**config.mk**
```make
export PLATFORM = ihp-sg13g2
export DESIGN_NAME = axi4lite_regbank
export DESIGN_NICKNAME = d
export VERILOG_FILES = /design/src/rtl/axi4lite_regbank.sv
export SDC_FILE = /design/constraint.sdc
export NUM_CORES = 1
export LEC_CHECK = 0
export BUFFER_PORTS_ARGS = -buffer_cell sg13g2_buf_2
export CAP_MARGIN = 20
export CORE_ASPECT_RATIO = 1.25
export CORE_MARGIN = 25
export CORE_UTILIZATION = 40
export CTS_CLUSTER_DIAMETER = 40
export DETAILED_ROUTE_END_ITERATION = 10
export PLACE_DENSITY_LB_ADDON = 0.08
export SLEW_MARGIN = 20
export SYNTH_ARGS = -nofsm -noshare
export SYNTH_HDL_FRONTEND = slang
export SYNTH_SLANG_ARGS = --single-unit
```
**constraint.sdc**
```tcl
create_clock -name aclk -period 14.55 [get_ports aclk]
set_input_delay 2.1825 -clock aclk [delete_from_list [all_inputs] [get_ports aclk]]
set_output_delay 2.1825 -clock aclk [all_outputs]
set_load 0.005 [all_outputs]
```
**src/rtl/axi4lite_regbank.sv**
```systemverilog
// ----------------------------------------------------------------------------
// axi4lite_regbank
// AXI4-Lite slave register bank used as the control/status endpoint of IP
// blocks. The AW and W channels are accepted independently into one-entry
// holding buffers. A write commits once both buffers are full and the write
// response slot is free. Writes use a byte-lane merge under wstrb. Read-only
// registers (RO_MASK) return reg_in. Out-of-range indices answer SLVERR.
// Every successful write raises a one-cycle wr_pulse.
//
// Ports
//   aclk, areset          clock, asynchronous active-high reset
//   s_axi_aw*             write address channel
//   s_axi_w*              write data channel (with byte strobes)
//   s_axi_b*              write response channel (OKAY=00, SLVERR=10)
//   s_axi_ar*             read address channel
//   s_axi_r*              read data channel (OKAY=00, SLVERR=10)
//   reg_out               register contents, reg i at slice i
//   reg_in                status inputs for read-only regs, sampled at AR accept
//   wr_pulse              one-cycle pulse per successful write to reg i
// ----------------------------------------------------------------------------
module axi4lite_regbank #(
  parameter int                  DATA_WIDTH = 32,
  parameter int                  ADDR_WIDTH = 12,
  parameter int                  NUM_REGS   = 16,
  parameter logic [NUM_REGS-1:0] RO_MASK    = '0
) (
  input  logic                           aclk,
  input  logic                           areset,
  input  logic [ADDR_WIDTH-1:0]          s_axi_awaddr,
  input  logic                           s_axi_awvalid,
  output logic                           s_axi_awready,
  input  logic [DATA_WIDTH-1:0]          s_axi_wdata,
  input  logic [DATA_WIDTH/8-1:0]        s_axi_wstrb,
  input  logic                           s_axi_wvalid,
  output logic                           s_axi_wready,
  output logic [1:0]                     s_axi_bresp,
  output logic                           s_axi_bvalid,
  input  logic                           s_axi_bready,
  input  logic [ADDR_WIDTH-1:0]          s_axi_araddr,
  input  logic                           s_axi_arvalid,
  output logic                           s_axi_arready,
  output logic [DATA_WIDTH-1:0]          s_axi_rdata,
  output logic [1:0]                     s_axi_rresp,
  output logic                           s_axi_rvalid,
  input  logic                           s_axi_rready,
  output logic [NUM_REGS*DATA_WIDTH-1:0] reg_out,
  input  logic [NUM_REGS*DATA_WIDTH-1:0] reg_in,
  output logic [NUM_REGS-1:0]            wr_pulse
);

  localparam int              STRB_W     = DATA_WIDTH / 8;
  localparam int              LSB        = $clog2(STRB_W);
  localparam int              IDX_W      = ADDR_WIDTH - LSB;
  localparam logic [IDX_W:0]  NUM_REGS_W = (IDX_W + 1)'(NUM_REGS);
  localparam logic [1:0]      RESP_OKAY  = 2'b00;
  localparam logic [1:0]      RESP_SLV   = 2'b10;

  // Holding buffers. Only the register index of the address is kept.
  logic                  r_aw_full;
  logic [IDX_W-1:0]      r_aw_idx;
  logic                  r_w_full;
  logic [DATA_WIDTH-1:0] r_w_data;
  logic [STRB_W-1:0]     r_w_strb;

  logic                  r_bvalid;
  logic [1:0]            r_bresp;
  logic                  r_rvalid;
  logic [1:0]            r_rresp;
  logic [DATA_WIDTH-1:0] r_rdata;

  logic [DATA_WIDTH-1:0] r_regs [NUM_REGS];
  logic [NUM_REGS-1:0]   r_wr_pulse;

  logic                  w_aw_hs;
  logic                  w_w_hs;
  logic                  w_commit;
  logic                  w_aw_in_range;
  logic                  w_aw_ro;
  logic                  w_wr_ok;
  logic [NUM_REGS-1:0]   w_we;
  logic                  w_arready;
  logic                  w_ar_hs;
  logic [IDX_W-1:0]      w_ar_idx;
  logic                  w_ar_in_range;
  logic [DATA_WIDTH-1:0] w_ar_data;
  logic                  w_unused;

  assign w_aw_hs  = s_axi_awvalid & ~r_aw_full;
  assign w_w_hs   = s_axi_wvalid & ~r_w_full;
  assign w_commit = r_aw_full & r_w_full & (~r_bvalid | s_axi_bready);

  assign w_aw_in_range = ({1'b0, r_aw_idx} < NUM_REGS_W);
  assign w_wr_ok       = w_aw_in_range & ~w_aw_ro;

  assign w_arready     = ~r_rvalid | s_axi_rready;
  assign w_ar_hs       = s_axi_arvalid & w_arready;
  assign w_ar_idx      = s_axi_araddr[ADDR_WIDTH-1:LSB];
  assign w_ar_in_range = ({1'b0, w_ar_idx} < NUM_REGS_W);

  // Address byte-offset bits and reg_in slices of read/write regs are
  // intentionally ignored.
  assign w_unused = ^{s_axi_awaddr[LSB-1:0], s_axi_araddr[LSB-1:0], reg_in};

  // Index decode. An out-of-range index matches no register, so it yields
  // no write enable, RO=0 and read data 0.
  always_comb begin
    w_aw_ro   = 1'b0;
    w_ar_data = '0;
    w_we      = '0;
    for (int i = 0; i < NUM_REGS; i++) begin
      if (r_aw_idx == IDX_W'(i)) begin
        w_aw_ro = RO_MASK[i];
      end
      if (w_ar_idx == IDX_W'(i)) begin
        w_ar_data = RO_MASK[i] ? reg_in[i*DATA_WIDTH +: DATA_WIDTH] : r_regs[i];
      end
      w_we[i] = w_commit & w_wr_ok & (r_aw_idx == IDX_W'(i));
    end
  end

  always_ff @(posedge aclk or posedge areset) begin
    if (areset) begin
      r_aw_full <= 1'b0;
      r_aw_idx  <= '0;
      r_w_full  <= 1'b0;
      r_w_data  <= '0;
      r_w_strb  <= '0;
    end else begin
      if (w_aw_hs) begin
        r_aw_full <= 1'b1;
        r_aw_idx  <= s_axi_awaddr[ADDR_WIDTH-1:LSB];
      end else if (w_commit) begin
        r_aw_full <= 1'b0;
      end
      if (w_w_hs) begin
        r_w_full <= 1'b1;
        r_w_data <= s_axi_wdata;
        r_w_strb <= s_axi_wstrb;
      end else if (w_commit) begin
        r_w_full <= 1'b0;
      end
    end
  end

  // Register array with byte-lane merge. wstrb=0 still counts as a write
  // (pulse + OKAY) but leaves the data untouched.
  always_ff @(posedge aclk or posedge areset) begin
    if (areset) begin
      for (int i = 0; i < NUM_REGS; i++) begin
        r_regs[i] <= '0;
      end
      r_wr_pulse <= '0;
    end else begin
      r_wr_pulse <= w_we;
      for (int i = 0; i < NUM_REGS; i++) begin
        for (int b = 0; b < STRB_W; b++) begin
          if (w_we[i] && r_w_strb[b]) begin
            r_regs[i][8*b +: 8] <= r_w_data[8*b +: 8];
          end
        end
      end
    end
  end

  // Write response: a commit always refills the slot, otherwise bready drains it.
  always_ff @(posedge aclk or posedge areset) begin
    if (areset) begin
      r_bvalid <= 1'b0;
      r_bresp  <= RESP_OKAY;
    end else if (w_commit) begin
      r_bvalid <= 1'b1;
      r_bresp  <= w_wr_ok ? RESP_OKAY : RESP_SLV;
    end else if (s_axi_bready) begin
      r_bvalid <= 1'b0;
    end
  end

  // Read pipeline, single stage. Data is captured at accept, so a read
  // alongside a commit to the same reg sees the pre-write value.
  always_ff @(posedge aclk or posedge areset) begin
    if (areset) begin
      r_rvalid <= 1'b0;
      r_rresp  <= RESP_OKAY;
      r_rdata  <= '0;
    end else if (w_ar_hs) begin
      r_rvalid <= 1'b1;
      r_rresp  <= w_ar_in_range ? RESP_OKAY : RESP_SLV;
      r_rdata  <= w_ar_in_range ? w_ar_data : '0;
    end else if (s_axi_rready) begin
      r_rvalid <= 1'b0;
    end
  end

  for (genvar g = 0; g < NUM_REGS; g++) begin : g_reg_out
    assign reg_out[g*DATA_WIDTH +: DATA_WIDTH] = r_regs[g];
  end

  assign s_axi_awready = ~r_aw_full;
  assign s_axi_wready  = ~r_w_full;
  assign s_axi_bvalid  = r_bvalid;
  assign s_axi_bresp   = r_bresp;
  assign s_axi_arready = w_arready;
  assign s_axi_rvalid  = r_rvalid;
  assign s_axi_rresp   = r_rresp;
  assign s_axi_rdata   = r_rdata;
  assign wr_pulse      = r_wr_pulse;

endmodule
```
### Yosys cells after proc, flatten, opt, wreduce, memory -nomap -nowiden

Index checks and enable logic that the tools add are counted.

* flip-flop bits (word level): 614
* output and inout port bits: 569
* word-level logic and storage cells: 231
* bits of input ports: 579

* reductions and logical operators: 70
* bitwise logic cells: 28
* $lt $le $gt $ge: 2
* muxes and demuxes: 26
* equality and inequality tests: 30

Operators by type and width (count)
* 32-bit two-way mux: 17
* 10-bit by 4-bit equality test with 1-bit output, second input constant: 16
* 10-bit by 3-bit equality test with 1-bit output, second input constant: 8
* 1-bit logical AND: 64
* 10-bit by 2-bit equality test with 1-bit output, second input constant: 4
* 1-bit bitwise AND: 22
* 10-bit by 1-bit equality test with 1-bit output, second input constant: 2
* 10-bit logical NOT: 2
* 10-bit by 5-bit less-than comparator with 1-bit output, second input constant: 2
* 2-bit nonzero test: 4
* 1-bit two-way mux: 7
* 2-bit two-way mux: 2
* 1-bit NOT: 4
* 1-bit OR: 2

### Depth between registers and ports, before layout

Gate-level depths: netlist of run 1.

* depth after elaboration: 18
* depth in mapped cells: 9
* depth with buffers taken out: 5

### Worst setup path after synthesis of run 1

OpenSTA, ideal clock, no wires.

* kind: in2out
* start point: input port s_axi_rready
* end point: output port s_axi_arready
* path buffers: 0
* setup slack: 10078 ps
* stages on the path: 1
* data required time: 12367 ps
* arrival time: 2290 ps
* cells stage by stage: nand2b_1

* longest elaborated chain between the ends: 1

RTL lines
* start, declared: line 45 `input logic s_axi_rready,`
* 1-bit OR: line 95 `assign w_arready = ~r_rvalid | s_axi_rready;`
* end, declared: line 41 `output logic s_axi_arready,`

Every way passes these cells.

### Final worst setup path of run 1

Same ends and word-level chain as after synthesis.

==> metrics, run 1 <==
Core Region roughly 130000 µm²; Post-DP HPWL roughly 150000 µm; Worst-path clk slew around 0.020 ns; Initial DRC Count about 1700; Routability Congestion between 0.6 and 0.7; CTS tree built; drt total wl ~190000 µm; drt pass-1 iters 5; r2r startpoint r_aw_idx[8]$_DFFE_PP0P_; Seq/Total Area, Yosys a little under three fifths; CTS Root Cell buf_16; status finished, violations left; Power Total ~5.2 mW; # rows 106; Antenna diodes 0; # port buffers approximately 630; placed cell areas just under 60000 µm²; Die Ht 454.0 µm; # hold bufs at CTS 0; P&R area growth vs syn 23.88%; Clock Sink Count ~610; largest net degree at the start of global routing 17; fraction of layout cells with a size suffix above 1 between 20% and 30%; critical-path maximum fanout 4; Hold Crit Depth 2; Hold Startpoint s_axi_rdata[19]$_DFFE_PP0P_; Avg Inst Size Synth 23.06 µm²; Yosys reg bits ~610; FF-to-FF path depth 7; Syn Inst Count between 2000 and 2500; initial antenna violation count 1; Clock Latency Late Sink 0.36 ns; GR Util All Layers 14.06%; WHS approximately 0.30 ns; vias in the first global route ~23000; maximum clock frequency around 0.21 GHz; Mapped Area 52220 µm²; Starting Density 40.40%; Leak 4531 nW; Die X-Extent around 370 µm; Setup Crit Path Kind input port to primary output; DRC viols 0; arrival time at the worst endpoint 2.48 ns; wire length per cell 60.15 µm; max-cap violations 0; global-route wire length before repair 247300 µm; final hold violation count 0; Final period util approximately a third; final setup violating endpoints 0; number of vias per cell roughly 7.1; Worst IR Drop VDD approximately 1.1 mV; r2r endpoint reg_out[172]$_DFFE_PP0P_; worst slew pin tran 1.231 ns; GRT overflow 0; Main synth FF type dfrbpq_1; Max transition margin between 50 and 60%; CTS max path bufs 3; nets@finish between 3000 and 4000; Hold Crit Class flop to flop; Ys Warns 1; Die Footprint 169400 µm²; Final Skew 0.01271 ns; number of buffers created by CTS 127; Resized cells post-CTS 0; Slew Limit Fails 0; Post-CTS Setup Bufs 0; post-route design area 64690 µm²; final core utilization approximately half; H-tree levels 4; I/O Pins 1148; failing checks max-fanout violations; Setup crit end kind primary output; tapcell count 0; RSZ-0062 raised after global routing no; Hold EP s_axi_rdata[19]$_DFFE_PP0P_; post-route ant nets 0; Worst setup SP type input port; pins over their fanout limit 1; setup TNS 0 ns; fin crit period 4.661 ns; routed vias roughly 22000; R2R Setup Slk 11.77 ns; CP required around 12 ns; Pwr Density approximately 80 nW/µm²; distinct cell type count after synthesis 35
-- how the worst max path moves through the flow --
| stage | slack [ns] | cells after the start | end | from |
|---|---|---|---|---|
| after floorplan | 1.89 | 1 | r_aw_full$_DFFE_PP0P_ | areset |
| after global placement | 9.91 | 8 | reg_out[187]$_DFFE_PP0P_ | s_axi_bready |
| after detailed placement | 9.87 | 8 | reg_out[185]$_DFFE_PP0P_ | s_axi_bready |
| after CTS | 9.89 | 3 | s_axi_arready | s_axi_rready |
| after global routing | 9.86 | 3 | s_axi_arready | s_axi_rready |
| final | 9.89 | 3 | s_axi_arready | s_axi_rready |
-- cell type report --
class	count	area, µm²
clock buffers	153	6657
clock inverters	56	401.0
fillers	7116	64560
inverters	40	221.4
multi-input cells	1351	19560
flip-flops and latches	612	29980
tie cells	2	14.52
repair buffers	925	7855
-- cell usage after synthesis (all sizes together) (8+ instances only) --
library cell    n  area share, %
a21o           16           0.39
a221oi         28           0.78
nor3           33           0.78
dfrbpq        612             57
and2           27           0.47
nor2b          17           0.30
buf           260            4.7
nor2           47           0.66
nor4           23           0.65
nand2b         28           0.49
nand2         111            1.6
and3           13           0.32
a21oi          28           0.49
or2             8           0.14
nand4          14           0.29
inv            40           0.42
a22oi          84            1.7
mux2          678             24
nand3          92            1.6
nand3b         15           0.36
mux4           19            1.4
and4           14           0.39
o21ai          49           0.85
-- power by group --
group | internal [mW] | total [mW] | switching [mW]
logic | 0.188 | 0.509 | 0.321
registers | 2.48 | 2.57 | 0.0955
clock network | 1.48 | 2.11 | 0.634
-- routing by layer --
metal   global-route usage [%]  part of all wire, %  wire length [µm]  up-vias
Metal5                  0.2613                 0.57              1075        -
Metal4                  0.6434                  3.4              6455       44
Metal3                   26.23                   52             97780      711
Metal2                   29.25                   44             83500    11150
Metal1                       -                    -                 -    10270
-- logic make-up (layout without fill, tap and decap cells) --
kind of cell | Yosys count | count (layout) | share of synthesized area [%]
buf+inv | 300 | 1174 | 5.118
other cells | 1 | 2 | 0.01390
compound gates | 205 | 205 | 4.251
simple gates | 449 | 449 | 8.253
mux | 697 | 697 | 24.95
flops | 612 | 612 | 57.42
-- cell usage in the layout, fill, tap and decap left out, types with 22 or more instances in the layout --
master      n
nor2_1     46
mux2_1    678
dfrbpq_1  612
buf_16    140
nand3_1    92
a221oi_1   28
buf_1     296
nand2b_1   28
buf_2     629
a22oi_1    84
inv_2      22
a21oi_1    28
o21ai_1    49
nand2_1    99
and2_1     27
inv_1      63
-- flip-flops by register name, indices dropped and copies added, names as in the netlist --
| register | flops |
|---|---|
| reg_out | 512 |
| r_w_strb | 4 |
| s_axi_bvalid | 1 |
| s_axi_rvalid | 1 |
| r_aw_full | 1 |
| s_axi_rresp | 1 |
| r_w_full | 1 |
| s_axi_rdata | 32 |
| r_w_data | 32 |
| s_axi_bresp | 1 |
| r_aw_idx | 10 |
| wr_pulse | 16 |
-- per-stage QoR --
| step | setup WS [ns] | cells |
|---|---|---|
| floorplan | 1.893 | 2265 |
| global route | 9.863 | 3139 |
| CTS | 9.895 | 3139 |
| finish | 9.889 | 3139 |
| global placement | 9.906 | 2930 |
| detailed placement | 9.868 | 2930 |
-- worst max-delay path, stage by stage --
cell	delay [ns]
buf_2	0.06
nand2b_1	0.13
buf_2	0.11
(Power assumes the default switching activity.)
==> inputs of run 2 (changes only) <==
clock period = 4.04 ns   (was 14.55 ns; I/O delays follow)
==> run 2 against run 1 <==
The run still ends with max-fanout violations unresolved. Final cell count rose by 2.0%. Final area rose by 3.1%. Count of clock-buffer cells in the layout rose by 39. Critical path depth rose by 3. Hold slack got worse by 0.0030 ns. Critical path type is now flop to flop. Critical endpoint is now reg_out[221]$_DFFE_PP0P_. Highest routed layer unchanged.
==> metrics, run 2 (synthesis gave the netlist of run 1 again) <==
setup ws final 1.417 ns; FF-to-FF path depth 6; Worst IR Drop VDD 5.650 mV; number of buffers created by CTS between 150 and 200; placed cell areas 57770 µm²; final core utilization between 50% and 60%; Leak ~4500 nW; Hold Crit Class flop to flop; WHS 0.2971 ns; nets@finish around 3700; tapcell count 0; commonest non-fill, non-tap cell in the layout mux2_1; sw frac 20.09%; Max transition margin 63.80%; fin crit period around 2.6 ns; I/O Pins between 1000 and 1500; max-cap violations 0; Antenna diodes 0; Hold Crit Depth 2; Post-Place Worst Slack 1.087 ns; Largest register FFs slightly above 500; critical-path maximum fanout 8; switching power of the nets between 4 and 5 mW; vias in the first global route ~24000; Clock Sink Count around 600; Die X-Extent 373.2 µm; arrival time at the worst endpoint between 2 and 3 ns; CTS max path bufs 4; failing checks max-fanout violations; Final Skew approximately 0.011 ns; Resized cells post-CTS 0; initial antenna violation count 0; worst slew pin tran between 0.9 and 1 ns; Post-CTS Setup Bufs 0; R2R Setup Slk between 1 and 1.5 ns; CTS Root Cell buf_16; final non-filler cell total ~3200; clock power share a little under half; # hold bufs at CTS 0; H-tree levels 5; Core Region 129200 µm²; busiest grt layer Metal2; Clock Latency Late Sink 0.40 ns; most frequent cells in the layout mux2_1 (678), buf_2 (633), dfrbpq_1 (612); Setup Crit Path Kind flop to flop; # port buffers roughly 630; post-route ant nets 0; Starting Density just over 40%; drt pass-1 iters 5; Power Total slightly above 20 mW; Worst setup SP type flop; number of vias per cell around 7; sequential share of power between 40% and 50%; maximum clock frequency roughly 0.38 GHz; DRC viols 0; combinational fraction of design power between 8 and 9%; CP required about 4.3 ns; GR Util All Layers between 10% and 20%; Pwr Density between 300 and 400 nW/µm²; # rows around 110; P_int 16.39 mW; CTS tree built; GRT overflow 0; Slew Limit Fails 0; final hold violation count 0; CP peak stage delay about 0.71 ns; Setup crit end kind flop; final setup violating endpoints 0; Inst Count DP 2947; Worst-path clk slew approximately 0.02 ns; CP max stage cell nand2_1; status finished, violations left; Die Footprint ~170000 µm²; Routability Congestion about 0.63; setup TNS 0 ns; post-route design area approximately 67000 µm²; Post-DP HPWL roughly 150000 µm; Metal4 global-route usage less than 1%; RSZ-0062 raised after global routing no; fraction of layout cells with a size suffix above 1 roughly 28%; drt total wl around 190000 µm; wire length per cell between 50 and 60 µm; global-route wire length before repair around 250000 µm; Metal2 Usage GRT between 20 and 30%; largest net degree at the start of global routing 17; Die Ht about 450 µm; worst-path cell chain nor4_2, nand4_1, buf_1, nor3_2, nand2_1, mux2_1; GR Layer Usage Metal3 between 20% and 30%; pins over their fanout limit 1; Initial DRC Count approximately 1700; Final period util about 65%; P&R area growth vs syn 27.77%; routed vias 22300
-- run 2: changes by cell type in the layout (fill, tap and decap cells not counted), sizes merged --
cell / change
buf: +56
inv: +7
-- run 2: metal layers --
metal	vias up	routed length, µm
Metal1	10420	-
Metal2	11200	82970
Metal3	663	99450
Metal4	14	6199
Metal5	-	256
-- run 2: power by group through the flow --
stage	registers [mW]	logic, mW	clock network [mW]
2_1_floorplan	9.16	1.12	0
3_3_place_gp	9.32	1.75	0
3_5_place_dp	9.33	1.77	0
4_1_cts	9.28	1.78	9.40
5_1_grt	9.33	1.93	9.70
6_report	9.29	1.79	9.43
-- run 2: final timing paths --
path,startpoint,endpoint
worst min register to register,s_axi_rdata[3]$_DFFE_PP0P_,s_axi_rdata[3]$_DFFE_PP0P_
worst max register to register,r_aw_idx[8]$_DFFE_PP0P_,reg_out[221]$_DFFE_PP0P_
max in group asynchronous,areset,r_w_data[8]$_DFFE_PP0P_
min in group asynchronous,areset,r_w_data[0]$_DFFE_PP0P_
worst max-delay path,r_aw_idx[8]$_DFFE_PP0P_,reg_out[221]$_DFFE_PP0P_
worst min-delay path,s_axi_rdata[3]$_DFFE_PP0P_,s_axi_rdata[3]$_DFFE_PP0P_
-- run 2: worst max-delay path: cells and delay by family, from the launching register on --
family / cells / cell delay (ns)
buf+inv: 1 / 0.30
flops: 1 / 0.19
mux: 1 / 0.26
simple gates: 4 / 1.74
-- run 2: cell type report --
type                            instances  area (µm²)
Clock inverter                         63       484.4
Fill cell                            6934       62520
Inverter                               40       226.8
Multi-Input combinational cell       1351       19560
Timing Repair Buffer                  942        7985
Tie cell                                2       14.52
Sequential cell                       612       29980
Clock buffer                          192        8470
==> inputs of run 3 (changes only) <==
clock period = 2.6 ns   (was 4.04 ns; I/O delays follow)
==> run 3 against run 2 <==
The flow still finishes with violations (max-fanout violations). Sequential share of layout area fell by 0.68 points. Clock power up 58%. Routed wire length is 0.81% higher. Clock skew grew 0.0051 ns. Power grew 57%. Critical path depth grew 2. Die area is the same. First-iteration DRC count is 0.42% higher. Final area is 1.5% higher. Largest power group unchanged.
==> metrics, run 3 (synthesis gave the netlist of run 1 again) <==
RSZ-0062 raised after global routing no; Metal2 Usage GRT 29.66%; Setup crit end kind flop; initial antenna violation count 0; nets@finish ~3800; Die Footprint between 150000 and 200000 µm²; failing checks max-fanout violations; Worst setup SP type flop; Worst-path clk slew roughly 0.020 ns; Clock Sink Count 612; combinational fraction of design power 8.9%; Die X-Extent roughly 370 µm; P_int between 20 and 30 mW; most frequent cells in the layout mux2_1 (678), buf_2 (671), dfrbpq_1 (612); largest net degree at the start of global routing 17; r2r startpoint r_aw_idx[8]$_DFFE_PP0P_; max-cap violations 0; GRT overflow 0; critical-path maximum fanout 8; final core utilization a little over half; drt pass-1 iters 5; sequential share of power between 40% and 50%; final hold violation count 0; arrival time at the worst endpoint around 2.4 ns; Hold EP s_axi_rvalid$_DFFE_PP0P_; commonest non-fill, non-tap cell in the layout mux2_1; global-route wire length before repair approximately 250000 µm; Post-CTS Setup Bufs 0; fin crit period between 2 and 2.5 ns; Starting Density 40.40%; Worst IR Drop VDD ~14 mV; Resized cells post-CTS 0; tapcell count 0; # port buffers between 600 and 700; FF-to-FF path depth 8; sw frac 19.93%; Hold Crit Class input port to flop; Slew Limit Fails 0; fillcell total slightly below 7000; worst slew pin tran about 0.59 ns; Core Region 129200 µm²; busiest grt layer Metal2; Post-DP HPWL approximately 150000 µm; CP required 2.87 ns; # rows about 110; drt total wl about 190000 µm; DRC viols 0; setup TNS 0 ns; routed vias 22610; Max transition margin 76.58%; vias in the first global route 23790; Initial DRC Count 1666; H-tree levels 5; Setup Crit Path Kind flop to flop; CTS tree built; Leak 4409 nW; # hold bufs at CTS 0; placed cell areas slightly below 60000 µm²; Routability Congestion between 0.6 and 0.7; P&R area growth vs syn 29.73%; Final Skew approximately 0.016 ns; Hold Startpoint s_axi_arvalid; GR Layer Usage Metal3 26.79%; Hold Crit Depth 2; fraction of layout cells with a size suffix above 1 about 29%; CTS max path bufs 4; Pwr Density around 480 nW/µm²; CTS Root Cell buf_16; R2R Setup Slk 0.47 ns; Clock Latency Late Sink 0.41 ns; Die Ht roughly 450 µm; Antenna diodes 0; wire length per cell 57.78 µm; number of vias per cell around 7; status finished, violations left; post-route ant nets 0; maximum clock frequency approximately 0.47 GHz; clock power share 46.4%; switching power of the nets roughly 6.4 mW; number of buffers created by CTS 164; r2r endpoint reg_out[336]$_DFFE_PP0P_; pins over their fanout limit 1; post-route design area roughly 68000 µm²; I/O Pins roughly 1100; Final period util between 80% and 90%; final setup violating endpoints 0; Largest register FFs 512; Metal4 global-route usage less than 1%; GR Util All Layers between 10% and 20%
## run 3: power by group through the flow
stage | Sequential (mW) | Clock (mW) | Combinational [mW]
detailed placement | 14.5 | 0 | 2.83
global placement | 14.5 | 0 | 2.79
CTS | 14.4 | 14.9 | 2.84
finish | 14.4 | 14.9 | 2.86
global route | 14.5 | 15.3 | 3.08
floorplan | 14.2 | 0 | 1.74
## run 3: layout make-up
type                    count  area, µm²  area share (%)
clock buffers             200       8745           12.91
clock inverters            51      366.5          0.5410
inverters                  40      234.1          0.3455
multi-input cells        1351      19560           28.87
flip-flops and latches    612      29980           44.26
tie cells                   2      14.52         0.02143
repair buffers           1039       8845           13.06
## run 3: worst max path at each step
stage / cells past startpoint / start / slack (ns) / to
floorplan: 1 / areset / 0.67 / r_aw_full$_DFFE_PP0P_
CTS: 8 / r_aw_idx[8]$_DFFE_PP0P_ / 0.53 / reg_out[336]$_DFFE_PP0P_
finish: 8 / r_aw_idx[8]$_DFFE_PP0P_ / 0.47 / reg_out[336]$_DFFE_PP0P_
global route: 8 / r_aw_idx[8]$_DFFE_PP0P_ / 0.43 / reg_out[336]$_DFFE_PP0P_
global placement: 10 / s_axi_araddr[2] / 0.30 / s_axi_rdata[18]$_DFFE_PP0P_
detailed placement: 10 / s_axi_araddr[2] / 0.26 / s_axi_rdata[28]$_DFFE_PP0P_
## run 3: worst max-delay path, cell delays in order (launching register included)
cell and delay (ns):
dfrbpq_1 0.19, nor4_2 0.16, nand4_1 0.18, buf_1 0.24, buf_1 0.24, nor3_2 0.35
nand2_1 0.12, buf_1 0.33, mux2_1 0.21
## run 3: routing by layer
metal,vias to the layer above,routed length [µm]
Metal5,-,159
Metal4,16,5701
Metal3,631,99730
Metal2,11370,84810
Metal1,10600,-
## run 3: per-stage QoR
stage	hold slack, ns	total power, mW	instances	setup WS, ns
2_1_floorplan	0.2790	15.93	2265	0.6669
3_3_place_gp	0.2885	17.24	3044	0.2990
3_5_place_dp	0.2955	17.31	3044	0.2551
4_1_cts	0.07076	32.12	3295	0.5340
5_1_grt	0.06152	32.89	3295	0.4252
6_report	0.1674	32.20	3295	0.4650
